File: src/rtl/serial_adder_ctrl.sv
// rtl/serial_adder_ctrl.sv - bit-serial adder controller sharing one full-adder cell
//
// Purpose:
//   Adds two WIDTH-bit operands one bit per clock, LSB first, through a single
//   1-bit full adder (two half adders plus an OR). The operands live in
//   right-shifting registers and the running carry lives in one flop. Results
//   are returned with a start/done/ack handshake.
//
// Optional feature macro: SERIAL_ADDER_SUB_EN
//   When defined, adds port sub_i. Subtraction loads ~b_i and forces carry-in
//   to 1, giving a_i - b_i. In that case c_o=1 means no borrow.
//
// Ports:
//   clk_i     in   clock, rising edge
//   rst_n_i   in   asynchronous active-low reset
//   start_i   in   request, accepted only while ready_o=1
//   a_i       in   operand A [WIDTH], sampled on accepted start
//   b_i       in   operand B [WIDTH], sampled on accepted start
//   c_i       in   carry-in, sampled on accepted start
//   sub_i     in   subtract select (only with SERIAL_ADDER_SUB_EN)
//   ack_i     in   result acknowledge, honoured only in DONE
//   ready_o   out  high in IDLE
//   busy_o    out  high in SHIFT
//   done_o    out  high in DONE, result valid
//   s_o       out  sum [WIDTH]
//   c_o       out  carry-out
module serial_adder_ctrl #(
  parameter int WIDTH = 8
) (
  input  logic             clk_i,
  input  logic             rst_n_i,
  input  logic             start_i,
  input  logic [WIDTH-1:0] a_i,
  input  logic [WIDTH-1:0] b_i,
  input  logic             c_i,
`ifdef SERIAL_ADDER_SUB_EN
  input  logic             sub_i,
`endif
  input  logic             ack_i,
  output logic             ready_o,
  output logic             busy_o,
  output logic             done_o,
  output logic [WIDTH-1:0] s_o,
  output logic             c_o
);

  localparam logic [1:0] IDLE  = 2'b00;
  localparam logic [1:0] SHIFT = 2'b01;
  localparam logic [1:0] DONE  = 2'b10;

  // Counter must hold WIDTH-1; keep at least one bit so WIDTH=1 stays legal.
  localparam int              CW   = (WIDTH > 1) ? $clog2(WIDTH) : 1;
  localparam logic [CW-1:0]   LAST = CW'(WIDTH - 1);

  logic [1:0]       state_q;
  logic [WIDTH-1:0] a_q;
  logic [WIDTH-1:0] b_q;
  logic [WIDTH-1:0] sum_q;
  logic             carry_q;
  logic [CW-1:0]    cnt_q;

  // Operand B and carry-in as they will be loaded on an accepted start.
  logic [WIDTH-1:0] b_load;
  logic             c_load;

`ifdef SERIAL_ADDER_SUB_EN
  assign b_load = sub_i ? ~b_i : b_i;
  assign c_load = sub_i ? 1'b1 : c_i;
`else
  assign b_load = b_i;
  assign c_load = c_i;
`endif

  // Shared full-adder cell built from two half adders and an OR.
  logic ha1_s, ha1_c, ha2_c;
  logic sum_bit, carry_nxt;

  assign ha1_s     = a_q[0] ^ b_q[0];
  assign ha1_c     = a_q[0] & b_q[0];
  assign sum_bit   = ha1_s ^ carry_q;
  assign ha2_c     = ha1_s & carry_q;
  assign carry_nxt = ha1_c | ha2_c;

  // New sum bit enters at the MSB while the register shifts right; the
  // concatenation form stays valid for WIDTH=1.
  logic [WIDTH:0] sum_cat;
  assign sum_cat = {sum_bit, sum_q};

  always_ff @(posedge clk_i or negedge rst_n_i) begin
    if (!rst_n_i) begin
      state_q <= IDLE;
      a_q     <= '0;
      b_q     <= '0;
      sum_q   <= '0;
      carry_q <= 1'b0;
      cnt_q   <= '0;
    end else begin
      case (state_q)
        IDLE: begin
          if (start_i) begin
            a_q     <= a_i;
            b_q     <= b_load;
            carry_q <= c_load;
            sum_q   <= '0;
            cnt_q   <= '0;
            state_q <= SHIFT;
          end
        end
        SHIFT: begin
          a_q     <= a_q >> 1;
          b_q     <= b_q >> 1;
          carry_q <= carry_nxt;
          sum_q   <= sum_cat[WIDTH:1];
          cnt_q   <= cnt_q + CW'(1);
          if (cnt_q == LAST) begin
            state_q <= DONE;
          end
        end
        DONE: begin
          if (ack_i) begin
            state_q <= IDLE;
          end
        end
        default: begin
          state_q <= IDLE;
        end
      endcase
    end
  end

  assign ready_o = (state_q == IDLE);
  assign busy_o  = (state_q == SHIFT);
  assign done_o  = (state_q == DONE);
  assign s_o     = sum_q;
  assign c_o     = carry_q;

endmodule

File: config.mk
export PLATFORM = ihp-sg13g2
export DESIGN_NAME = serial_adder_ctrl
export DESIGN_NICKNAME = d
export VERILOG_FILES = /design/src/rtl/serial_adder_ctrl.sv
export SDC_FILE = /design/constraint.sdc
export NUM_CORES = 1
export LEC_CHECK = 0
export BUFFER_PORTS_ARGS = -buffer_cell sg13g2_buf_2
export CAP_MARGIN = 0
export CORE_MARGIN = 20
export CORE_UTILIZATION = 55
export CTS_CLUSTER_SIZE = 8
export DETAILED_ROUTE_END_ITERATION = 10
export MAX_ROUTING_LAYER = Metal4
export PLACE_DENSITY_LB_ADDON = 0.3
export SLEW_MARGIN = 0
export SYNTH_ARGS = -nofsm -noshare
export SYNTH_HDL_FRONTEND = slang
export SYNTH_SLANG_ARGS = --single-unit
File: constraint.sdc
create_clock -name clk_i -period 1.68 [get_ports clk_i]
set_input_delay 0.084 -clock clk_i [delete_from_list [all_inputs] [get_ports clk_i]]
set_output_delay 0.084 -clock clk_i [all_outputs]
set_load 0.05 [all_outputs]
# Word level (Yosys, flattened, before mapping)
# Cells that the tools add are included.
# totals
in_bits	21
output_inout_bits	12
regBits	30
word_cells	36
# op_classes
n_eq_ne	6
reduce_logical	4
mux	14
n_addsub	1
bitwise	5
# op_table
cell	n
one-hot mux 8 bit (2 select lines)	3
two-way mux 8 bit	3
two-way mux 2 bit	3
one-hot mux 2 bit (3 select lines)	1
one-hot mux 3 bit (2 select lines)	1
!= test 2 bit, second input constant	2
adder 3 x 1 -> 3 bit, second input constant	1
equality test 3 bit, second input constant	1
two-way mux 3 bit	1
AND reduction 3 bit	1
AND 1 bit	2
equality test 2 x 1 -> 1 bit, second input constant	1
equality test 2 bit, second input constant	1
zero test 2 bit	1
!= test 2 x 1 -> 1 bit, second input constant	1
one-hot mux 1 bit (2 select lines)	1
AND reduction 2 bit	1
nonzero test 2 bit	1
bitwise XOR 1 bit	2
two-way mux 1 bit	1
OR 1 bit	1

# Depth between registers and ports, before layout
# Gate-level depths: netlist of the first run.
# depth
ltp_word	4
depth_mapped	5
depth_no_buf	4

# Least setup slack after synthesis of the first run
# Ideal clock, no wire load.
# synth_path
path_type	reg-to-reg
from	register state_q[1]
to	register a_q[7]
t_arrival_ps	925
path_buffers	1
path_slack_ps	638
t_required_ps	1564
path_stages_with_launch	5
synth_period_minus_slack_ps	1042
setup_time_ps	116
path_cell_list	dfrbpq_1 buf_1 nor2_1 and3_1 a21o_1
# synth_via
elab_chain_cells	3
# synth_lines
item	line_no	text
start, declared	55	logic [1:0] state_q;
start signal, assigned	91	state_q <= IDLE;
start signal, assigned	106	state_q <= SHIFT;
start signal, assigned	116	state_q <= DONE;
zero test 2 bit *	--	
named net ready_o	40	output logic ready_o,
!= test 2 bit (no source line) / nonzero test 2 bit (equally long branches)	--	
AND reduction 2 bit (no source line)	--	
end signal, assigned	101	a_q <= a_i;
end signal, assigned	110	a_q <= a_q >> 1;
end, declared	56	logic [WIDTH-1:0] a_q;
# The timed path passes the listed nets; every way through them passes the cells marked *.
# A chain may end at the register's enable or synchronous reset.

# Final worst setup path of the first run
# layout_path
from	register state_q[1]
to	register a_q[3]
# layout_via
elab_chain_cells	3
# layout_lines
item	line_no	text
equality test 2 x 1 -> 1 bit / zero test 2 bit (equally long branches)	98	case (state_q)
nonzero test 2 bit (no source line) / != test 2 bit (equally long branches)	--	
AND reduction 2 bit (no source line)	--	
# Several ways; a longest one is shown, not always the timed one.

==> impl_metrics.csv, run 1 <==
group,metric,value,unit
status,status,"completed",
sta,clock.fmax,827,MHz
drt,vias,1005,
sta,hold_violations,0,
sta,fin_setup_tns,0,ns
drt,wirelength,4.35,mm
yosys,yosysWarnings,1,
yosys,ys_top_cells_by_count,"31 x mux2_1, 30 x dfrbpq_1, 9 x a21o_1, 9 x o21ai_1, 7 x and2_1",
clocking,post_cts_resized,0,
critical_path,start_kind,"register",
critical_path,critPathLaunch,"state_q[1]",
yosys,syn_inst,117,
power_and_ir_drop,power.leakage,0.105,uW
grt,antenna_found_initial,0,
yosys,ys_top_cells_by_area,"dfrbpq_1 55%, mux2_1 21%, a21o_1 4.2%, buf_16 3.4%, o21ai_1 3.0%",
drt,detail_route.vias_per_cell,6.09,
critical_path,r2r-start,"state_q[1]",
die,die_area,12100,um2
die,start_util,60.3,%
sta,fin_ws,0.471,ns
critical_path,rr_endpoint,"a_q[3]",
sta,drv_fanout,0,
power_and_ir_drop,clockPowerShare,12.1,%
finish,drive_gt1_share,26.7,%
sta,min_period,1.21,ns
die,core-area,4470,um2
clocking,cts.sinks,30,
placed_design,place_congestion,0.637,
drt,first_pass_iters,4,
critical_path,path_max_fanout,8,
power_and_ir_drop,p_switching,821,uW
clocking,cts_buffers,9,
critical_path,crit_required,1.77,ns
clocking,cts_tree,"built",
placed_design,portBuffers,32,
grt,grt_max_degree,9,
die,rows,17,
yosys,syn_nets,138,
drt,route.detailed.drc,0,
grt,grt_use_total,7.39,%
critical_path,cp.arrival,1.30,ns
sta,report.final.slew_viol_count,0,
yosys,synth_ff_type,"dfrbpq_1",
sta,timing.final.crit_share,71.9,%
placed_design,dpl.hpwl,3.40,mm
power_and_ir_drop,seqPwrFrac,52.2,%
critical_path,critPathKind,"reg2reg",
yosys,yosysSeqAreaShare,54.5,%
die,tapCellCount,0,
yosys,avgSynthCellArea,23.0,um2
clocking,ctsHtreeMaxLevel,3,
grt,gr-total-overflow,0,
power_and_ir_drop,internal_power,2170,uW
grt,grt_pass1_wl,6.96,mm
sta,max_slew_margin,90.6,%
worst_hold_path,min_path_type,"in2async",
yosys,synth.top_cell.area_share,54.5,%
power_and_ir_drop,peakVddDrop,6.12,mV
clocking,clkSlewWorstSetupHoldPaths,0.04,ns
critical_path,reg2regPathDepth,5,
finish,num_antenna_cells,0,
sta,setup_viol,0,
clocking,postCtsHoldBufs,0,
drt,wl_per_cell,26.4,um
flow_run,drv_cap,0,
finish,fin_util,68.0,%
drt,postRouteAntennaNets,0,
yosys,synth_cell_types,24,
sta,finClkSkew,0.00356,ns
die,ios,33,
grt,grt_pass1_vias,1102,
power_and_ir_drop,switching_share,27.5,%
clocking,cts_setup_buffers,0,
clocking,insertion_delay,0.21,ns
yosys,synth_most_common_cell,"mux2_1",
critical_path,end_kind,"register",
critical_path,r2r_setup_slack,0.47,ns
placed_design,pre_cts_ws,0.494,ns
sta,rsz0062_at_grt,"false",
finish,final_nets,186,
clocking,cts_root_buf,"buf_4",
finish,area_growth,12.7,%
clocking,clk_path_buf_depth,2,
power_and_ir_drop,combPwrFrac,35.6,%
power_and_ir_drop,powerDensity,983,nW/um2
yosys,synth-seq-cells,30,
yosys,yosysTopAreaCell,"dfrbpq_1",
critical_path,crit_path_end,"a_q[3]",
die,die_h,110,um
yosys,synth_area,2700,um2
sta,worst_slew_pin_slew,0.237,ns
drt,drtIter0Drc,51,
die,die_w,110,um
critical path: stages (launching register included):
cell and delay, ns:
dfrbpq_1 0.24, buf_1 0.16, nand2b_2 0.13, buf_1 0.22, mux2_1 0.21, mux2_1 0.12
logic make-up after synthesis:
family | Yosys count | synth area share (%)
multiplexers | 31 | 20.9
XOR/XNOR | 2 | 1.08
AO/OA/AOI/OAI | 20 | 8.21
AND/OR/NAND/NOR | 23 | 8.01
buffers and inverters | 11 | 7.34
flip-flops | 30 | 54.5
stage by stage:
stage / instances / hold WS (ns) / power, uW / instance area (um2)
3_3_place_gp: 154 / 0.256 / 2600 / 2900
2_1_floorplan: 117 / 0.181 / 2520 / 2700
6_report: 165 / 0.0398 / 2990 / 3040
3_5_place_dp: 154 / 0.256 / 2640 / 2900
5_1_grt: 165 / 0.0193 / 3150 / 3040
4_1_cts: 165 / 0.0315 / 3020 / 3040
layout make-up:
type                       instances  area, um2
sequential                        30       1470
fill                             225       1430
clock buffer                       9        131
clock inverter                     2       10.9
inverter                           5       29.0
multi-input combinational         76       1030
timing repair buffer              43        370
cell usage in the layout, fill, tap and decap left out, types with 2 or more instances in the layout:
master and instances:
buf_2 32, dfrbpq_1 30, o21ai_1 9, or2_1 3
nand2b_1 2, buf_4 9, nand2_1 2, mux2_1 31
a21o_1 9, nor2b_1 3, buf_1 11, and2_1 7
inv_1 6
worst min path at each step:
stage / cells past startpoint / to / slack (ns)
after floorplan: 0 / a_q[0] / 0.18
after global placement: 1 / state_q[1] / 0.26
after detailed placement: 1 / state_q[1] / 0.26
after CTS: 1 / state_q[1] / 0.03
after global routing: 1 / state_q[1] / 0.02
final: 1 / state_q[1] / 0.04
power by group through the flow:
stage	logic (uW)	clock network (uW)	registers, uW
2_1_floorplan	847	0	1680
3_3_place_gp	1040	0	1560
3_5_place_dp	1070	0	1570
4_1_cts	1080	375	1570
5_1_grt	1150	405	1590
6_report	1060	363	1560
registers in the layout, summed over array words and instances (netlist names):
name     cells
a_q          8
state_q      2
s_o          8
cnt_q        3
c_o          1
b_q          8
layer usage:
metal	track usage, %	vias up	wire length (um)
Metal2	13.0	455	2300
Metal1	-	529	-
Metal5	-	-	0
Metal4	0.158	0	140
Metal3	8.60	21	1910
No activity file was read; power rests on OpenSTA's default activity.
==> run 2: changes to the inputs <==
--- a/config.mk
+++ b/config.mk
@@ -5,10 +5,11 @@
 export SDC_FILE = /design/constraint.sdc
 export NUM_CORES = 1
 export LEC_CHECK = 0
+export ABC_AREA = 1
 export BUFFER_PORTS_ARGS = -buffer_cell sg13g2_buf_2
 export CAP_MARGIN = 0
 export CORE_MARGIN = 20
-export CORE_UTILIZATION = 55
+export CORE_UTILIZATION = 49
 export CTS_CLUSTER_SIZE = 8
 export DETAILED_ROUTE_END_ITERATION = 10
 export MAX_ROUTING_LAYER = Metal4
==> constraint.sdc (replaced) <==
create_clock -name clk_i -period 1.1 [get_ports clk_i]
set_input_delay 0.055 -clock clk_i [delete_from_list [all_inputs] [get_ports clk_i]]
set_output_delay 0.055 -clock clk_i [all_outputs]
set_load 0.05 [all_outputs]
==> run 2 against run 1 <==
  * Highest routed layer unchanged
  * Worst hold slack worse by 0.0089 ns
  * Sequential power up 49%
  * Register-to-register slack worse by 0.29 ns
  * Clock power up 53%
  * Wire length up 8.0%
  * Final cell count up 30%
  * Sequential share of layout area down 0.20 points
==> impl_metrics.csv, run 2 <==
group,metric,value,unit
clocking,cts.sinks,30,
clocking,cts_root_buf,"buf_4",
die,start_util,52.6,%
finish,layout.cells.most_common_list,"31 x buf_2, 29 x dfrbpq_1, 26 x o21ai_1, 25 x nand2_1, 19 x inv_1",
yosys,synth_ff_type,"dfrbpq_1",
power_and_ir_drop,power.leakage,0.130,uW
drt,vias,1181,
clocking,clkSlewWorstSetupHoldPaths,0.04,ns
finish,area_growth,17.8,%
yosys,ys_top_cells_by_area,"dfrbpq_1 57%, o21ai_1 9.1%, nand2_1 7.0%, nand2b_1 4.9%, a21oi_1 4.2%",
critical_path,cp_common_cell,"buf_4",
drt,route.detailed.drc,0,
power_and_ir_drop,powerDensity,1430,nW/um2
grt,gr-total-overflow,0,
sta,finClkSkew,0.00401,ns
status,status,"completed",
yosys,synth.top_cell.area_share,56.7,%
placed_design,place_congestion,0.623,
clocking,ctsHtreeMaxLevel,3,
critical_path,crit_family,"buffers and inverters",
drt,drtIter0Drc,63,
sta,drv_fanout,0,
sta,max_slew_margin,90.4,%
critical_path,end_kind,"output port",
yosys,synth_area,2590,um2
yosys,synth-seq-cells,30,
yosys,syn_nets,181,
grt,grt_max_degree,9,
die,die_area,12700,um2
critical_path,path_max_fanout,8,
die,rows,18,
critical_path,start_kind,"register",
sta,setup_viol,0,
sta,hold_violations,0,
worst_hold_path,holdPathStages,3,
critical_path,critPathLaunch,"state_q[0]",
grt,grt_use_total,7.88,%
critical_path,cp.arrival,0.96,ns
finish,fin_cells,214,
critical_path,slowest_delay,0.23,ns
placed_design,place_inst,202,
finish,final_nets,235,
die,die_h,113,um
die,die_w,113,um
critical_path,rr_endpoint,"a_q[0]",
sta,worst_slew_pin_slew,0.242,ns
drt,postRouteAntennaNets,0,
finish,fill_cells,280,
clocking,clk_path_buf_depth,2,
finish,multi_input_area,885,um2
yosys,ys_top_cells_by_count,"30 x dfrbpq_1, 26 x o21ai_1, 25 x nand2_1, 17 x inv_1, 14 x nand2b_1",
die,ios,33,
clocking,insertion_delay,0.22,ns
die,tapCellCount,0,
yosys,yosysTopAreaCell,"dfrbpq_1",
worst_hold_path,hold_path_startpoint,"ack_i",
critical_path,critPathKind,"reg2out",
critical_path,reg2regPathDepth,6,
finish,drive_gt1_share,22.0,%
die,core-area,4930,um2
critical_path,cp_slowest_cell,"dfrbpq_2",
yosys,synth_most_common_cell,"dfrbpq_1",
finish,num_antenna_cells,0,
yosys,yosysWarnings,1,
yosys,avgSynthCellArea,16.2,um2
flow_run,drv_cap,0,
yosys,synth_cell_types,17,
power_and_ir_drop,peakVddDrop,14.0,mV
yosys,yosysSeqAreaShare,56.7,%
sta,report.final.slew_viol_count,0,
yosys,syn_inst,160,
critical_path,path_buf_inv,4,
grt,grt_pass1_wl,7.57,mm
clocking,cts_buffers,9,
grt,antenna_found_initial,0,
drt,detail_route.vias_per_cell,5.52,
finish,final_common_cell,"buf_2",
worst_hold_path,hold_end,"state_q[1]",
drt,wl_per_cell,22.0,um
finish,seqCellArea,1470,um2
worst_hold_path,min_path_type,"in2reg",
power_and_ir_drop,power,4380,uW
sta,rsz0062_at_grt,"false",
drt,first_pass_iters,4,
sta,fin_setup_tns,0,ns
sta,timing.final.crit_share,92.5,%
critical_path,r2r-start,"state_q[1]",
sta,clock.fmax,983,MHz
placed_design,dpl.hpwl,3.70,mm
critical_path,r2r_setup_slack,0.18,ns
placed_design,portBuffers,32,
clocking,cts_tree,"built",
critical_path,worstPathCellList,"inv_4 > nor2_2 > buf_4 > buf_1 > buf_4",
grt,grt_pass1_vias,1284,
drt,wirelength,4.70,mm
critical_path,crit_required,1.04,ns
sta,min_period,1.02,ns
==> run 2: power by group <==
part	internal, uW	total, uW	switching, uW
Clock	303	555	251
Combinational	516	1510	994
Sequential	2150	2320	167
Total	2970	4380	1410
==> run 2: how the worst max path moves through the flow <==
stage               cells after the start        to  slack [ns]
CTS                                     5    busy_o      0.0001
global placement                        5    a_q[0]        0.21
global route                            5    busy_o      0.0002
finish                                  5    busy_o        0.08
detailed placement                      5    a_q[0]        0.16
floorplan                               4  cnt_q[1]        0.13
==> run 2: timing repair <==
action,4_1_cts,5_1_grt
gates resized for setup,0,3
endpoints found under the setup margin,0,1
endpoints found under the hold margin,0,1
hold buffers,0,1
setup buffers,0,0
==> run 2: logic make-up (layout without fill, tap and decap cells) <==
| family | count (synthesis) | in the layout | share of synthesized area [%] |
|---|---|---|---|
| and+or+nand+nor | 64 | 64 | 19.9 |
| AOI/OAI and AO/OA | 40 | 40 | 14.2 |
| DFF | 30 | 30 | 56.7 |
| buffers and inverters | 26 | 80 | 9.17 |
==> run 2: worst min-delay path, delay by kind of cell <==
kind / cells / cell delay, ns
AO/OA/AOI/OAI: 1 / 0.07
AND/OR/NAND/NOR: 1 / 0.03
buffers and inverters: 1 / 0.05
==> run 2: through the flow <==
stage,area (um2),setup slack [ns],utilization (%),hold WS (ns)
2_1_floorplan,2590,0.134,-,0.152
3_3_place_gp,2880,0.205,58.5,0.233
6_report,3060,0.0828,62.0,0.0309
4_1_cts,3030,0.000126,61.4,0.00601
3_5_place_dp,2880,0.160,58.5,0.237
5_1_grt,3060,0.000223,62.0,0.0164
==> run 2: layer usage <==
layer,wire [um],vias up,global-route usage [%]
Metal1,-,647,-
Metal2,2570,513,14.2
Metal3,2020,21,9.02
Metal4,107,0,0
Metal5,0,-,-
==> run 2: area by class of cell <==
type | count | area share [%]
clock buffers | 9 | 4.28
clock inverters | 2 | 0.356
inverters | 19 | 3.74
multi-input cells | 104 | 29.0
flip-flops and latches | 30 | 48.2
repair buffers | 50 | 14.5
==> run 3: changes to the inputs <==
--- a/config.mk
+++ b/config.mk
@@ -8,8 +8,10 @@
 export ABC_AREA = 1
 export BUFFER_PORTS_ARGS = -buffer_cell sg13g2_buf_2
 export CAP_MARGIN = 0
+export CELL_PAD_IN_SITES_DETAIL_PLACEMENT = 0
+export CELL_PAD_IN_SITES_GLOBAL_PLACEMENT = 1
 export CORE_MARGIN = 20
-export CORE_UTILIZATION = 49
+export CORE_UTILIZATION = 38
 export CTS_CLUSTER_SIZE = 8
 export DETAILED_ROUTE_END_ITERATION = 10
 export MAX_ROUTING_LAYER = Metal4
==> run 3 against run 2 <==
  * Wire length increased by 2.2%
  * Sequential power about the same
  * Die area up 18%
  * Worst hold slack worse by 0.018 ns
  * Clock skew decreased by 0.0021 ns
  * Worst setup slack better by 0.051 ns
  * Final cell count increased by 0.47%
  * Critical path depth fell by 1
  * Combinational power about the same
  * Global-route usage is 1.2 points lower
  * Clock power is 3% higher
  * Register-to-register slack worse by 0.02 ns
  * Largest cell class unchanged
  * Largest power group unchanged
==> impl_metrics.csv, run 3 (synthesized netlist as in run 2, its figures left out) <==
group,metric,value,unit
critical_path,crit_required,1.04,ns
finish,final_common_cell,"buf_2",
critical_path,r2r-start,"state_q[0]",
critical_path,rr_endpoint,"a_q[3]",
placed_design,portBuffers,32,
drt,postRouteAntennaNets,0,
critical_path,end_kind,"output port",
sta,drv_fanout,0,
power_and_ir_drop,power,4380,uW
clocking,cts_setup_buffers,0,
sta,worst_slew_pin_slew,0.233,ns
grt,antenna_found_initial,0,
critical_path,worstPathCellList,"inv_4 > nor2_2 > buf_2 > buf_2",
finish,fill_cells,414,
die,tapCellCount,0,
finish,num_antenna_cells,0,
clocking,cts_root_buf,"buf_4",
finish,fin_util,46.9,%
clocking,cts_buffers,9,
clocking,insertion_delay,0.22,ns
critical_path,r2r_setup_slack,0.16,ns
placed_design,place_congestion,0.632,
critical_path,cp_common_cell,"buf_2",
critical_path,critPathKind,"reg2out",
power_and_ir_drop,powerDensity,1430,nW/um2
drt,wl_per_cell,22.3,um
finish,final_nets,236,
clocking,clk_path_buf_depth,2,
drt,vias,1176,
sta,fin_setup_tns,0,ns
sta,rsz0062_at_grt,"false",
drt,wirelength,4.81,mm
clocking,ctsHtreeMaxLevel,3,
die,start_util,39.8,%
drt,first_pass_iters,4,
critical_path,reg2regPathDepth,6,
die,die_w,123,um
sta,setup_viol,0,
finish,drive_gt1_share,22.8,%
grt,grt_pass1_vias,1259,
sta,report.final.slew_viol_count,0,
status,status,"completed",
die,core-area,6520,um2
grt,grt_use_total,6.66,%
critical_path,path_max_fanout,8,
grt,grt_max_degree,9,
drt,route.detailed.drc,0,
flow_run,drv_cap,0,
finish,layout.cells.most_common_list,"36 x buf_2, 30 x dfrbpq_1, 26 x o21ai_1, 25 x nand2_1, 19 x inv_1",
sta,clock.fmax,1040,MHz
critical_path,slowest_delay,0.25,ns
critical_path,start_kind,"register",
sta,timing.final.crit_share,87.8,%
critical_path,cp.arrival,0.91,ns
worst_hold_path,hold_end,"a_q[7]",
clocking,cts.sinks,30,
power_and_ir_drop,power.leakage,0.228,uW
die,die_area,15000,um2
finish,area_growth,17.8,%
critical_path,cp_slowest_cell,"dfrbpq_1",
sta,hold_violations,0,
drt,drtIter0Drc,83,
die,die_h,123,um
die,ios,33,
clocking,cts_tree,"built",
sta,min_period,0.966,ns
worst_hold_path,min_path_type,"in2reg",
grt,grt_pass1_wl,7.86,mm
placed_design,dpl.hpwl,3.67,mm
sta,max_slew_margin,90.7,%
clocking,clkSlewWorstSetupHoldPaths,0.04,ns
die,rows,21,
sta,finClkSkew,0.00189,ns
power_and_ir_drop,peakVddDrop,6.47,mV
drt,detail_route.vias_per_cell,5.47,
worst_hold_path,hold_path_startpoint,"a_i[7]",
worst_hold_path,holdPathStages,3,
grt,gr-total-overflow,0,
run 3: changes by cell type in the layout (fill, tap and decap cells not counted), sizes merged:
cell	delta
buf	+1
run 3: timing repair:
action,in CTS,in global routing
endpoints found under the hold margin,1,0
gates resized for setup,0,1
hold buffers,1,0
setup endpoints to repair,0,1
run 3: where the power goes:
part | total, uW | internal, uW | switching, uW
clock network | 570 | 304 | 266
logic | 1500 | 511 | 989
registers | 2310 | 2150 | 163
total | 4380 | 2960 | 1420
run 3: worst max path at each step:
| stage | start | endpoint | slack, ns | depth (start not counted) |
|---|---|---|---|---|
| after floorplan | state_q[0] | cnt_q[1] | 0.13 | 4 |
| after global placement | state_q[0] | a_q[4] | 0.20 | 6 |
| after detailed placement | state_q[0] | a_q[5] | 0.17 | 6 |
| after CTS | state_q[0] | busy_o | 0.05 | 4 |
| after global routing | state_q[0] | busy_o | 0.05 | 4 |
| final | state_q[0] | busy_o | 0.13 | 4 |
run 3: layer usage:
| metal | part of all wire, % | routed length, um | up-vias | global-route usage [%] |
|---|---|---|---|---|
| Metal4 | 0.87 | 42 | 0 | 0 |
| Metal1 | - | - | 650 | - |
| Metal3 | 44 | 2100 | 12 | 7.39 |
| Metal5 | 0 | 0 | - | - |
| Metal2 | 55 | 2660 | 514 | 12.4 |
run 3: through the flow:
stage | setup WS, ns | cells | instance area, um2 | hold WS (ns)
global placement | 0.201 | 203 | 2900 | 0.236
CTS | 0.0498 | 215 | 3050 | 0.00521
finish | 0.134 | 215 | 3060 | 0.0131
floorplan | 0.134 | 160 | 2590 | 0.152
detailed placement | 0.166 | 203 | 2900 | 0.237
global route | 0.0467 | 215 | 3060 | 0.0101
run 3: worst max-delay path, delay by kind of cell (launching register included):
| kind | cells | cell delay (ns) |
|---|---|---|
| simple gates | 1 | 0.08 |
| buf+inv | 3 | 0.35 |
| flops | 1 | 0.25 |
run 3: area by class of cell:
class,count,area [um2],area share [%]
inverters,19,114,3.74
flip-flops and latches,30,1470,48.1
clock inverters,2,10.9,0.356
multi-input cells,104,885,29.0
repair buffers,51,445,14.5
clock buffers,9,131,4.28
